===== src/rtl/axi2apb_ctrl.sv =====
// axi2apb_ctrl: APB master sequencer driving axi2apb_mux select/index from a one-at-a-time command.
// Latency: accept -> SETUP -> ACCESS (+1 per wait state) -> CAPTURE -> RESP, rsp_valid 4 cycles after accept.
// Backpressure: single transfer in flight; cmd_ready stays low until the response handshakes on rsp_ready.
module axi2apb_ctrl #(
  parameter int MUX_LSB = 12,
  parameter int TIMEOUT = 256
) (
  input  logic        clk,
  input  logic        rst,
  input  logic        cmd_valid,
  output logic        cmd_ready,
  input  logic [31:0] cmd_addr,
  input  logic        cmd_write,
  input  logic [31:0] cmd_wdata,
  input  logic [3:0]  cmd_strb,
  output logic        rsp_valid,
  input  logic        rsp_ready,
  output logic [31:0] rsp_rdata,
  output logic        rsp_err,
  output logic [31:0] paddr,
  output logic        pwrite,
  output logic [31:0] pwdata,
  output logic [3:0]  pstrb,
  output logic        penable,
  output logic        ctrl_psel,
  output logic [3:0]  ctrl_addr_mux,
  input  logic        ctrl_pready,
  input  logic [31:0] ctrl_prdata,
  input  logic        ctrl_pslverr
);

  localparam logic [2:0] S_IDLE    = 3'd0;
  localparam logic [2:0] S_SETUP   = 3'd1;
  localparam logic [2:0] S_ACCESS  = 3'd2;
  localparam logic [2:0] S_CAPTURE = 3'd3;
  localparam logic [2:0] S_RESP    = 3'd4;

  // Counter needs at least one bit even when the watchdog is disabled.
  localparam int            CW     = (TIMEOUT > 0) ? $clog2(TIMEOUT + 1) : 1;
  localparam logic [CW-1:0] C_LAST = (TIMEOUT > 0) ? CW'(TIMEOUT - 1) : '0;
  localparam logic [CW-1:0] C_MAX  = '1;

  logic [2:0]    r_state;
  logic [2:0]    w_state_nxt;
  logic          r_cmd_ready;
  logic [CW-1:0] r_wd_cnt;
  logic [31:0]   r_paddr;
  logic          r_pwrite;
  logic [31:0]   r_pwdata;
  logic [3:0]    r_pstrb;
  logic [3:0]    r_addr_mux;
  logic [31:0]   r_rsp_rdata;
  logic          r_rsp_err;
  logic          w_accept;
  logic          w_timeout;

  // r_cmd_ready is only ever high in IDLE, so it doubles as the accept qualifier.
  assign w_accept  = r_cmd_ready & cmd_valid;
  assign w_timeout = (TIMEOUT != 0) && !ctrl_pready && (r_wd_cnt == C_LAST);

  // Next-state decode for the APB setup/access sequence.
  always_comb begin
    w_state_nxt = r_state;
    case (r_state)
      S_IDLE:    if (w_accept) w_state_nxt = S_SETUP;
      S_SETUP:   w_state_nxt = S_ACCESS;
      S_ACCESS: begin
        if (ctrl_pready)    w_state_nxt = S_CAPTURE;
        else if (w_timeout) w_state_nxt = S_RESP;
      end
      S_CAPTURE: w_state_nxt = S_RESP;
      S_RESP:    if (rsp_ready) w_state_nxt = S_IDLE;
      default:   w_state_nxt = S_IDLE;
    endcase
  end

  // State register; cmd_ready is registered so it reads 0 throughout reset.
  always_ff @(posedge clk) begin
    if (rst) begin
      r_state     <= S_IDLE;
      r_cmd_ready <= 1'b0;
    end else begin
      r_state     <= w_state_nxt;
      r_cmd_ready <= (w_state_nxt == S_IDLE);
    end
  end

  // Watchdog: cleared in SETUP (entry to ACCESS), counts non-ready ACCESS cycles, saturates.
  always_ff @(posedge clk) begin
    if (rst) begin
      r_wd_cnt <= '0;
    end else if (r_state == S_SETUP) begin
      r_wd_cnt <= '0;
    end else if ((r_state == S_ACCESS) && !ctrl_pready && (r_wd_cnt != C_MAX)) begin
      r_wd_cnt <= r_wd_cnt + CW'(1);
    end
  end

  // Command capture; fields hold from SETUP until the next accept.
  always_ff @(posedge clk) begin
    if (rst) begin
      r_paddr    <= '0;
      r_pwrite   <= 1'b0;
      r_pwdata   <= '0;
      r_pstrb    <= '0;
      r_addr_mux <= '0;
    end else if (w_accept) begin
      r_paddr    <= cmd_addr;
      r_pwrite   <= cmd_write;
      r_pwdata   <= cmd_wdata;
      r_pstrb    <= cmd_write ? cmd_strb : 4'h0;
      r_addr_mux <= cmd_addr[MUX_LSB+3:MUX_LSB];
    end
  end

  // Response capture: mux data is only valid during CAPTURE; timeout aborts with an error.
  always_ff @(posedge clk) begin
    if (rst) begin
      r_rsp_rdata <= '0;
      r_rsp_err   <= 1'b0;
    end else if (r_state == S_CAPTURE) begin
      r_rsp_rdata <= r_pwrite ? 32'h0 : ctrl_prdata;
      r_rsp_err   <= ctrl_pslverr;
    end else if ((r_state == S_ACCESS) && w_timeout) begin
      r_rsp_rdata <= 32'h0;
      r_rsp_err   <= 1'b1;
    end
  end

  assign cmd_ready     = r_cmd_ready;
  assign ctrl_psel     = (r_state == S_SETUP) || (r_state == S_ACCESS);
  assign penable       = (r_state == S_ACCESS);
  assign rsp_valid     = (r_state == S_RESP);
  assign rsp_rdata     = r_rsp_rdata;
  assign rsp_err       = r_rsp_err;
  assign paddr         = r_paddr;
  assign pwrite        = r_pwrite;
  assign pwdata        = r_pwdata;
  assign pstrb         = r_pstrb;
  assign ctrl_addr_mux = r_addr_mux;

endmodule


===== config.mk =====
export PLATFORM = asap7
export DESIGN_NAME = axi2apb_ctrl
export DESIGN_NICKNAME = d
export VERILOG_FILES = /design/src/rtl/axi2apb_ctrl.sv
export SDC_FILE = /design/constraint.sdc
export NUM_CORES = 1
export LEC_CHECK = 0
export BUFFER_PORTS_ARGS = -buffer_cell BUFx2_ASAP7_75t_R
export CORE_MARGIN = 2
export CORE_UTILIZATION = 41
export CORNER = TC
export CTS_BUF_LIST = BUFx4_ASAP7_75t_R BUFx8_ASAP7_75t_R
export DETAILED_ROUTE_END_ITERATION = 8
export HOLD_SLACK_MARGIN = 10.0
export PLACE_DENSITY = 0.68
export SYNTH_ARGS = -nofsm -noshare
export SYNTH_HDL_FRONTEND = slang
export SYNTH_SLANG_ARGS = --single-unit
export TNS_END_PERCENT = 1

===== constraint.sdc =====
# times in ps, capacitances in fF
create_clock -name clk -period 360 [get_ports clk]
set_input_delay 18 -clock clk [delete_from_list [all_inputs] [get_ports clk]]
set_output_delay 18 -clock clk [all_outputs]
set_load 0.5 [all_outputs]

==> impl_metrics.tcl, run 1 <==
set metrics [dict create \
    synth_compound_area_share_pct 29.25 \
    synth-seq-cells 115 \
    fp.dieW_um 16.79 \
    syn-cell-area_um2 67.04 \
    synth_cell_types 26 \
    initial_core_util_pct 42.53 \
    netlist_top_cells_count "115 x DFFHQNx1, 113 x INVx1, 68 x AO21x1, 68 x OA211x2, 42 x BUFx2" \
    syn_inst 513 \
    required_ps 342 \
    dpl_cell_area_um2 82.64 \
    leakage_nw 108.4 \
    yosysSeqAreaShare_pct 50.02 \
    place.gp.congestion 0.5867 \
    cts_tree "built" \
    layout_min_cycle_time_ps 319.1 \
    crit_path_end_kind "output port" \
    grt_usage_pct 8.753 \
    slew_violations 0 \
    final_layout_size_suffix_gt1_share_pct 64.10 \
    rsz0062_at_grt "no" \
    start_kind "flop" \
    crit_slowest_cell "BUFx3" \
    max_stage_delay_ps 68 \
    maxSlewHeadroom_pct 33.83 \
    syn2layout_area_growth_pct 65.31 \
    syn_nets 620 \
    die_area_um2 281.8 \
    drc 0 \
    post-route-period-util_pct 88.65 \
    status "finished, final reports clean" \
    core_area_um2 157.6 \
    yosys.area_share.simple_pct 7.656 \
    syn_area_per_cell_um2 0.1307 \
    hold_viol_final 0 \
    design_area_um2 110.8 \
    synth_fa_ha_area_share_pct 0 \
    first_global_vias 6067 \
    p_per_area_nw_per_um2 9370 \
    via_count 7210 \
    clkLatencyLatePin_ps 76 \
    netlist.area_leader.share_pct 50.02 \
    cts.repair.resized 0 \
    drt_iter0_markers 188 \
    yosys_warnings 1 \
    worst_pin_slew_ps 211.8 \
    p_clk_share_pct 33.6 \
    crit_buf_inv 3 \
    max_freq_mhz 3134 \
    critical_path_class "flop to output port" \
    maxCapViolations 0 \
    critPathTopFamily "buffers and inverters" \
    synth_comb_area_leader "compound AO/OA/AOI/OAI gates" \
    cts_buffer_depth 2 \
    antennaDiodeCount 0 \
    synth-xor-area-share_pct 0.4785 \
    path_cells "INVx2 -> BUFx3 -> BUFx2" \
    sequentialPowerShare_pct 41.8 \
    clock_skew_ps 4.260 \
    internal-power_mw 0.7646 \
    synth_most_common_cell "DFFHQNx1" \
    htree_levels 4 \
    chipHeight_um 16.79 \
    async_reset_ff_share_pct 0 \
    setup_viol 0 \
    first_pass_iters 4 \
    wl_m2_um 710 \
    p_comb_share_pct 24.6 \
    clk_pin_slew_ps 16 \
    synth_ff_type "DFFHQNx1" \
    grt_max_degree 105 \
    pin_count 217 \
    crit_fanout 42 \
    portBuffers 216 \
    routed_wl_mm 2.310 \
    grt_pass1_wl_mm 3.161 \
    holdWs_ps 12.90 \
    root_buffer "BUFx4" \
    overflow 0 \
    ant_nets 0 \
    cp.arrival_ps 301 \
    hp-class "input port to flop" \
    vdd_drop_max_mv 4.101 \
    wire_per_inst_um 2.023 \
    tns_ps 0 \
    via_per_inst 6.313 \
    p_total_mw 1.038 \
    m4_length_um 285 \
    sw_frac_of_total_pct 26.35 \
    rows 46 \
    cts.sinks 115 \
    final_nets 1144 \
    synth_top_area_cell "DFFHQNx1" \
    hpwl_mm 1.401 \
    wl_m3_mm 1.132 \
    synthTopCellsByArea "DFFHQNx1 50%, OA211x2 12%, AO21x1 8.9%, INVx1 7.4%, AO32x1 5.6%" \
    postCtsSetupRepairBufs 0 \
    switchingPower_mw 0.2737 \
    fillCellCount 724 \
    cts_made_buffers 17 \
]
final timing paths:
kind | slack (ps) | cells after the start | startpoint | endpoint
min | 13 | 5 | cmd_strb[2] | pstrb[2]$_SDFFE_PP0P_
max reg2reg | 54 | 5 | r_wd_cnt[5]$_SDFFE_PP0P_ | rsp_rdata[4]$_SDFFE_PP0P_
max | 41 | 3 | cmd_ready$_SDFF_PP0_ | cmd_ready
min reg2reg | 56 | 1 | rsp_err$_SDFFE_PP0P_ | rsp_err$_SDFFE_PP0P_
final cells by class:
class	count	area (um2)	share of cell area [%]
clock buffers	19	3.251	2.934
clock inverters	13	1.021	0.9209
inverters	113	4.972	4.486
multi-input cells	240	25.06	22.62
flip-flops and latches	115	33.53	30.26
well taps	92	2.683	2.421
repair buffers	550	40.30	36.36
metal layers:
| layer | part of all wire (%) | track usage (%) | vias up |
|---|---|---|---|
| M4 | 12 | 4.633 | 175 |
| M3 | 49 | 17.45 | 594 |
| M1 | - | - | 2804 |
| M6 | 0 | 0 | 2 |
| M5 | 7.9 | 4.463 | 2 |
| M2 | 31 | 16.35 | 3633 |
| M7 | 0 | 0 | - |
power groups by stage:
stage | sequential [mW] | combinational [mW] | clock (mW)
global placement | 0.446 | 0.182 | 0
global route | 0.435 | 0.268 | 0.363
CTS | 0.434 | 0.214 | 0.350
detailed placement | 0.446 | 0.184 | 0
floorplan | 0.444 | 0.127 | 0
finish | 0.434 | 0.255 | 0.349
worst reg2reg max path: stages (launching register included):
cell and delay, ps:
DFFHQNx1 68, OR4x1 58, OR5x1 62, AND2x4 44, AO32x1 47, BUFx2 21
state kept, by name, summed over array words and instances (netlist names):
signal	flops
cmd_ready	1
rsp_err	1
paddr	32
pwdata	32
pwrite	1
rsp_rdata	32
pstrb	4
r_wd_cnt	9
r_state	3
layout by cell type, fill, tap and decap left out, types with 4 or more instances in the layout:
cell type    n
AND2x2      10
DFFHQNx1   115
BUFx8       18
INVx3        6
AOI21x1      5
OR4x1        6
BUFx2      544
AND3x1      12
OA21x2       6
AO32x1      32
INVx2        4
OR3x1        7
AO21x1      68
NAND2x1      7
BUFx3        4
INVx1      111
INVx4        4
OA211x2     68
NOR2x1       4
logic make-up (layout without fill, tap and decap cells):
group | Yosys count | after routing
AO/OA/AOI/OAI | 184 | 184
XOR/XNOR | 2 | 2
buffers and inverters | 158 | 695
flip-flops | 115 | 115
AND/OR/NAND/NOR | 54 | 54
per-stage QoR:
stage / cells / setup slack (ps) / utilization (%)
2_1_floorplan: 513 / 94.39 / -
3_3_place_gp: 782 / 87.03 / 52.43
3_5_place_dp: 782 / 82.16 / 52.43
4_1_cts: 979 / 47.99 / 62.78
5_1_grt: 1142 / 27.84 / 70.31
6_report: 1142 / 40.87 / 70.31
what timing repair did:
item	CTS	global route
endpoints found under the hold margin	113	70
hold buffers	165	163
endpoints found under the setup margin	0	0
No activity file was read; power rests on OpenSTA's default activity.
==> run 2, diff against run 1 <==
--- a/config.mk
+++ b/config.mk
@@ -9,7 +9,6 @@
 export CORE_MARGIN = 2
 export CORE_UTILIZATION = 41
 export CORNER = TC
-export CTS_BUF_LIST = BUFx4_ASAP7_75t_R BUFx8_ASAP7_75t_R
 export DETAILED_ROUTE_END_ITERATION = 8
 export HOLD_SLACK_MARGIN = 10.0
 export PLACE_DENSITY = 0.68
==> constraint.sdc (replaced) <==
# times in ps, capacitances in fF
create_clock -name clk -period 360 [get_ports clk]
set_input_delay 18 -clock clk [delete_from_list [all_inputs] [get_ports clk]]
set_output_delay 18 -clock clk [all_outputs]
set_load 10 [all_outputs]
==> run 2 against run 1 <==
  * Global-route usage grew 0.090 points
  * Via count grew 2.8%
  * Final cell count grew 1.8%
  * Critical endpoint unchanged
  * Largest cell class unchanged
==> impl_metrics.tcl, run 2 (synthesized netlist as in run 1, its figures left out) <==
set metrics [dict create \
    busiest_layer "M3" \
    place.gp.congestion 0.5894 \
    postCtsSetupRepairBufs 0 \
    holdWs_ps 15.49 \
    cp.arrival_ps 332 \
    portBuffers 216 \
    fillCellCount 649 \
    m2_usage_pct 16.33 \
    grt_max_degree 105 \
    first_pass_iters 4 \
    wire_per_inst_um 2.041 \
    max_freq_mhz 2859 \
    maxCapViolations 0 \
    design_area_um2 115.9 \
    die_area_um2 281.8 \
    crit_fanout 42 \
    clk_pin_slew_ps 15 \
    final_nets 1165 \
    dpl_cell_area_um2 82.64 \
    via_per_inst 6.371 \
    root_buffer "BUFx4" \
    via_count 7410 \
    rows 46 \
    multi_input_area_um2 25.06 \
    use_m3_pct 17.78 \
    clkLatencyLatePin_ps 84 \
    final_layout_size_suffix_gt1_share_pct 64.80 \
    cts_tree "built" \
    cts_made_buffers 17 \
    fin_cells 1163 \
    grt_pass1_wl_mm 3.184 \
    routed_wl_mm 2.374 \
    hp-class "input port to flop" \
    p_total_mw 1.421 \
    vdd_drop_max_mv 4.800 \
    cts_buffer_depth 2 \
    htree_levels 4 \
    dp_cells 782 \
    final_cell_mix "565 x BUFx2, 115 x DFFHQNx1, 111 x INVx1" \
    post-route-period-util_pct 97.14 \
    ant_nets 0 \
    cts.sinks 115 \
    status "finished, final reports clean" \
    drc 0 \
    first_global_vias 6171 \
    antennaDiodeCount 0 \
    hpwl_mm 1.411 \
    setup_viol 0 \
    hold_viol_final 0 \
    overflow 0 \
    layout_min_cycle_time_ps 349.7 \
    maxSlewHeadroom_pct 44.04 \
    grt_util_m4_pct 4.647 \
    leakage_nw 116.5 \
    core_area_um2 157.6 \
    drt_iter0_markers 216 \
    seq_area_um2 33.53 \
    required_ps 342 \
    slew_violations 0 \
    worst_pin_slew_ps 179.1 \
    p_per_area_nw_per_um2 12250 \
    grt_usage_pct 8.843 \
    final_common_cell "BUFx2" \
    critical_path_class "flop to output port" \
    initial_core_util_pct 42.53 \
    clock_skew_ps 5.059 \
    chipHeight_um 16.79 \
    pin_count 217 \
    crit_path_end_kind "output port" \
    start_kind "flop" \
    syn2layout_area_growth_pct 72.94 \
    fp.dieW_um 16.79 \
]
==> run 2: what timing repair did <==
action,in CTS,in global routing
gates resized for setup,0,1
hold buffers,166,183
hold endpoints to repair,113,85
endpoints found under the setup margin,0,1
==> run 2: final cells by class <==
| type | count | share of cell area [%] |
|---|---|---|
| clock buffer | 26 | 6.099 |
| sequential | 115 | 28.92 |
| multi-input combinational | 240 | 21.62 |
| timing repair buffer | 571 | 36.09 |
| clock inverter | 6 | 0.6665 |
| inverter | 113 | 4.288 |
| tap | 92 | 2.314 |
==> run 2: report_power, final <==
| group | switching [mW] | internal (mW) | total [mW] | leakage (nW) |
|---|---|---|---|---|
| Combinational | 0.210 | 0.157 | 0.367 | 79.2 |
| Clock | 0.183 | 0.436 | 0.619 | 11.7 |
| Sequential | 0.00994 | 0.425 | 0.435 | 25.5 |
| Total | 0.403 | 1.02 | 1.42 | 117 |
==> run 2: critical path: stages (launching register included) <==
cell and delay [ps]:
DFFHQNx1 52, INVx2 47, BUFx4 70, BUFx2 55
==> run 2: routing by layer <==
layer | part of all wire, % | wire length, um | up-vias
M7 | 0 | 0 | -
M6 | 0 | 0 | 0
M5 | 7.6 | 181 | 0
M4 | 12 | 290 | 176
M3 | 50 | 1184 | 617
M2 | 30 | 717 | 3771
M1 | - | - | 2846
==> run 2: path summary, 6_finish.rpt <==
check / from / cells past startpoint / slack, ps / to
hold / removal: ctrl_pready / 6 / 15 / r_wd_cnt[8]$_SDFFE_PP0P_
setup reg to reg: r_wd_cnt[2]$_SDFFE_PP0P_ / 7 / 41 / r_state[2]$_SDFF_PP0_
setup / recovery: cmd_ready$_SDFF_PP0_ / 3 / 10 / cmd_ready
hold reg to reg: r_wd_cnt[7]$_SDFFE_PP0P_ / 1 / 57 / r_wd_cnt[7]$_SDFFE_PP0P_
==> run 2: per-stage QoR <==
step | utilization, % | TNS, ps | worst slack, ps
6_report | 73.56 | 0 | 10.28
5_1_grt | 73.56 | -1.124 | -1.124
4_1_cts | 65.09 | 0 | 20.28
3_5_place_dp | 52.43 | 0 | 80.12
3_3_place_gp | 52.43 | 0 | 86.93
2_1_floorplan | - | 0 | 94.23
==> run 3, diff against run 2 <==
--- a/config.mk
+++ b/config.mk
@@ -10,6 +10,7 @@
 export CORE_UTILIZATION = 41
 export CORNER = TC
 export DETAILED_ROUTE_END_ITERATION = 8
+export GPL_TIMING_DRIVEN = 0
 export HOLD_SLACK_MARGIN = 10.0
 export PLACE_DENSITY = 0.68
 export SYNTH_ARGS = -nofsm -noshare
==> run 3 against run 2 <==
  * Non-clock buffer count increased by 43
  * Wire length increased by 4.7%
  * Final cell count increased by 3.7%
  * Via count increased by 2.4%
  * Flip-flop and latch count unchanged
  * First-iteration DRC count decreased by 19%
==> impl_metrics.tcl, run 3 (synthesized netlist as in run 1, its figures left out) <==
set metrics [dict create \
    status "finished, final reports clean" \
    p_total_mw 1.395 \
    fp.dieW_um 16.79 \
    layout_min_cycle_time_ps 328.1 \
    via_count 7586 \
    ant_nets 0 \
    multi_input_area_um2 25.06 \
    chipHeight_um 16.79 \
    cp.arrival_ps 399 \
    holdWs_ps 15.86 \
    final_common_cell "BUFx2" \
    via_per_inst 6.290 \
    max_freq_mhz 3047 \
    slew_violations 0 \
    hold_viol_final 0 \
    tns_ps 0 \
    m4_length_um 294 \
    first_pass_iters 4 \
    htree_levels 4 \
    die_area_um2 281.8 \
    crit_path_end_kind "flop" \
    regToRegStartpoint "r_wd_cnt[2]$_SDFFE_PP0P_" \
    setup_viol 0 \
    critical_path_class "flop to flop" \
    drc 0 \
    dpl_cell_area_um2 85.47 \
    final_cell_mix "611 x BUFx2, 115 x DFFHQNx1, 113 x INVx1" \
    syn2layout_area_growth_pct 76.55 \
    place.gp.congestion 0.5817 \
    design_area_um2 118.4 \
    required_ps 431 \
    cts_made_buffers 17 \
    cts.sinks 115 \
    cts.repair.resized 0 \
    initial_core_util_pct 42.53 \
    grt_max_degree 17 \
    pin_count 217 \
    portBuffers 216 \
    hp-class "input port to flop" \
    hp-start "ctrl_pready" \
    worst_pin_slew_ps 67.66 \
    drt_iter0_markers 174 \
    leakage_nw 119.8 \
    vdd_drop_max_mv 5.114 \
    rsz0062_at_grt "no" \
    start_kind "flop" \
    post-route-period-util_pct 91.15 \
    final_nets 1208 \
    p_per_area_nw_per_um2 11790 \
    wire_per_inst_um 2.061 \
    core_area_um2 157.6 \
    wl_m2_um 760 \
    antennaDiodeCount 0 \
    cts_buffer_depth 2 \
    clkLatencyLatePin_ps 84 \
    cts_tree "built" \
    grt_pass1_wl_mm 3.308 \
    crit_fanout 10 \
    maxSlewHeadroom_pct 78.86 \
    root_buffer "BUFx4" \
    clk_pin_slew_ps 14 \
    first_global_vias 6418 \
    overflow 0 \
    hpwl_mm 1.566 \
    rows 46 \
    crit_start "r_wd_cnt[2]$_SDFFE_PP0P_" \
    grt_usage_pct 9.235 \
    fillCellCount 680 \
    seq_area_um2 33.53 \
    final_layout_size_suffix_gt1_share_pct 65.98 \
    wl_m3_mm 1.251 \
    routed_wl_mm 2.486 \
    clock_skew_ps 5.965 \
    maxCapViolations 0 \
]
run 3: through the flow:
step,utilization (%),worst slack (ps),cells
finish,75.10,31.86,1206
global placement,54.23,81.64,821
CTS,66.73,56.82,1025
floorplan,-,94.23,513
detailed placement,54.23,78.19,821
global route,75.10,22.17,1206
run 3: where the power goes:
group,switching [mW],total [mW],internal (mW),leakage [nW]
registers,0.00800,0.433,0.425,25.5
clock network,0.173,0.581,0.408,10.8
logic,0.216,0.381,0.165,83.5
total,0.397,1.39,0.998,120
run 3: cell type report:
class	instances	area share, %
Timing Repair Buffer	569	35.05
Multi-Input combinational cell	240	21.18
Inverter	113	4.176
Tap cell	92	2.267
Buffer	45	2.956
Sequential cell	115	28.33
Clock inverter	3	0.2464
Clock buffer	29	5.802
run 3: what timing repair did:
action | 4_1_cts | 5_1_grt
hold buffers | 172 | 181
hold endpoints to repair | 108 | 84
setup buffers | 0 | 0
run 3: worst max-delay path: stages (launching register included):
cell      delay (ps)
DFFHQNx1          69
OR4x1             59
OR5x1             62
AND2x4            33
BUFx6f            24
AOI21x1           14
BUFx2             20
BUFx2             16
BUFx2             16
run 3: metal layers:
layer  GRT usage (%)  share of wire, %  vias up
M7                 0                 0        -
M6                 0                 0        0
M5             4.420               7.2        0
M4             4.897                12      169
M3             18.67                50      570
M2             17.20                31     3915
M1                 -                 -     2932
run 3: worst paths after layout:
check                                                 to  slack (ps)  depth (start not counted)
worst max-delay path               r_state[2]$_SDFF_PP0_          32                          8
worst min-delay path            r_wd_cnt[8]$_SDFFE_PP0P_          16                          6
worst min register to register  r_wd_cnt[7]$_SDFFE_PP0P_          57                          1
worst max register to register     r_state[2]$_SDFF_PP0_          32                          8
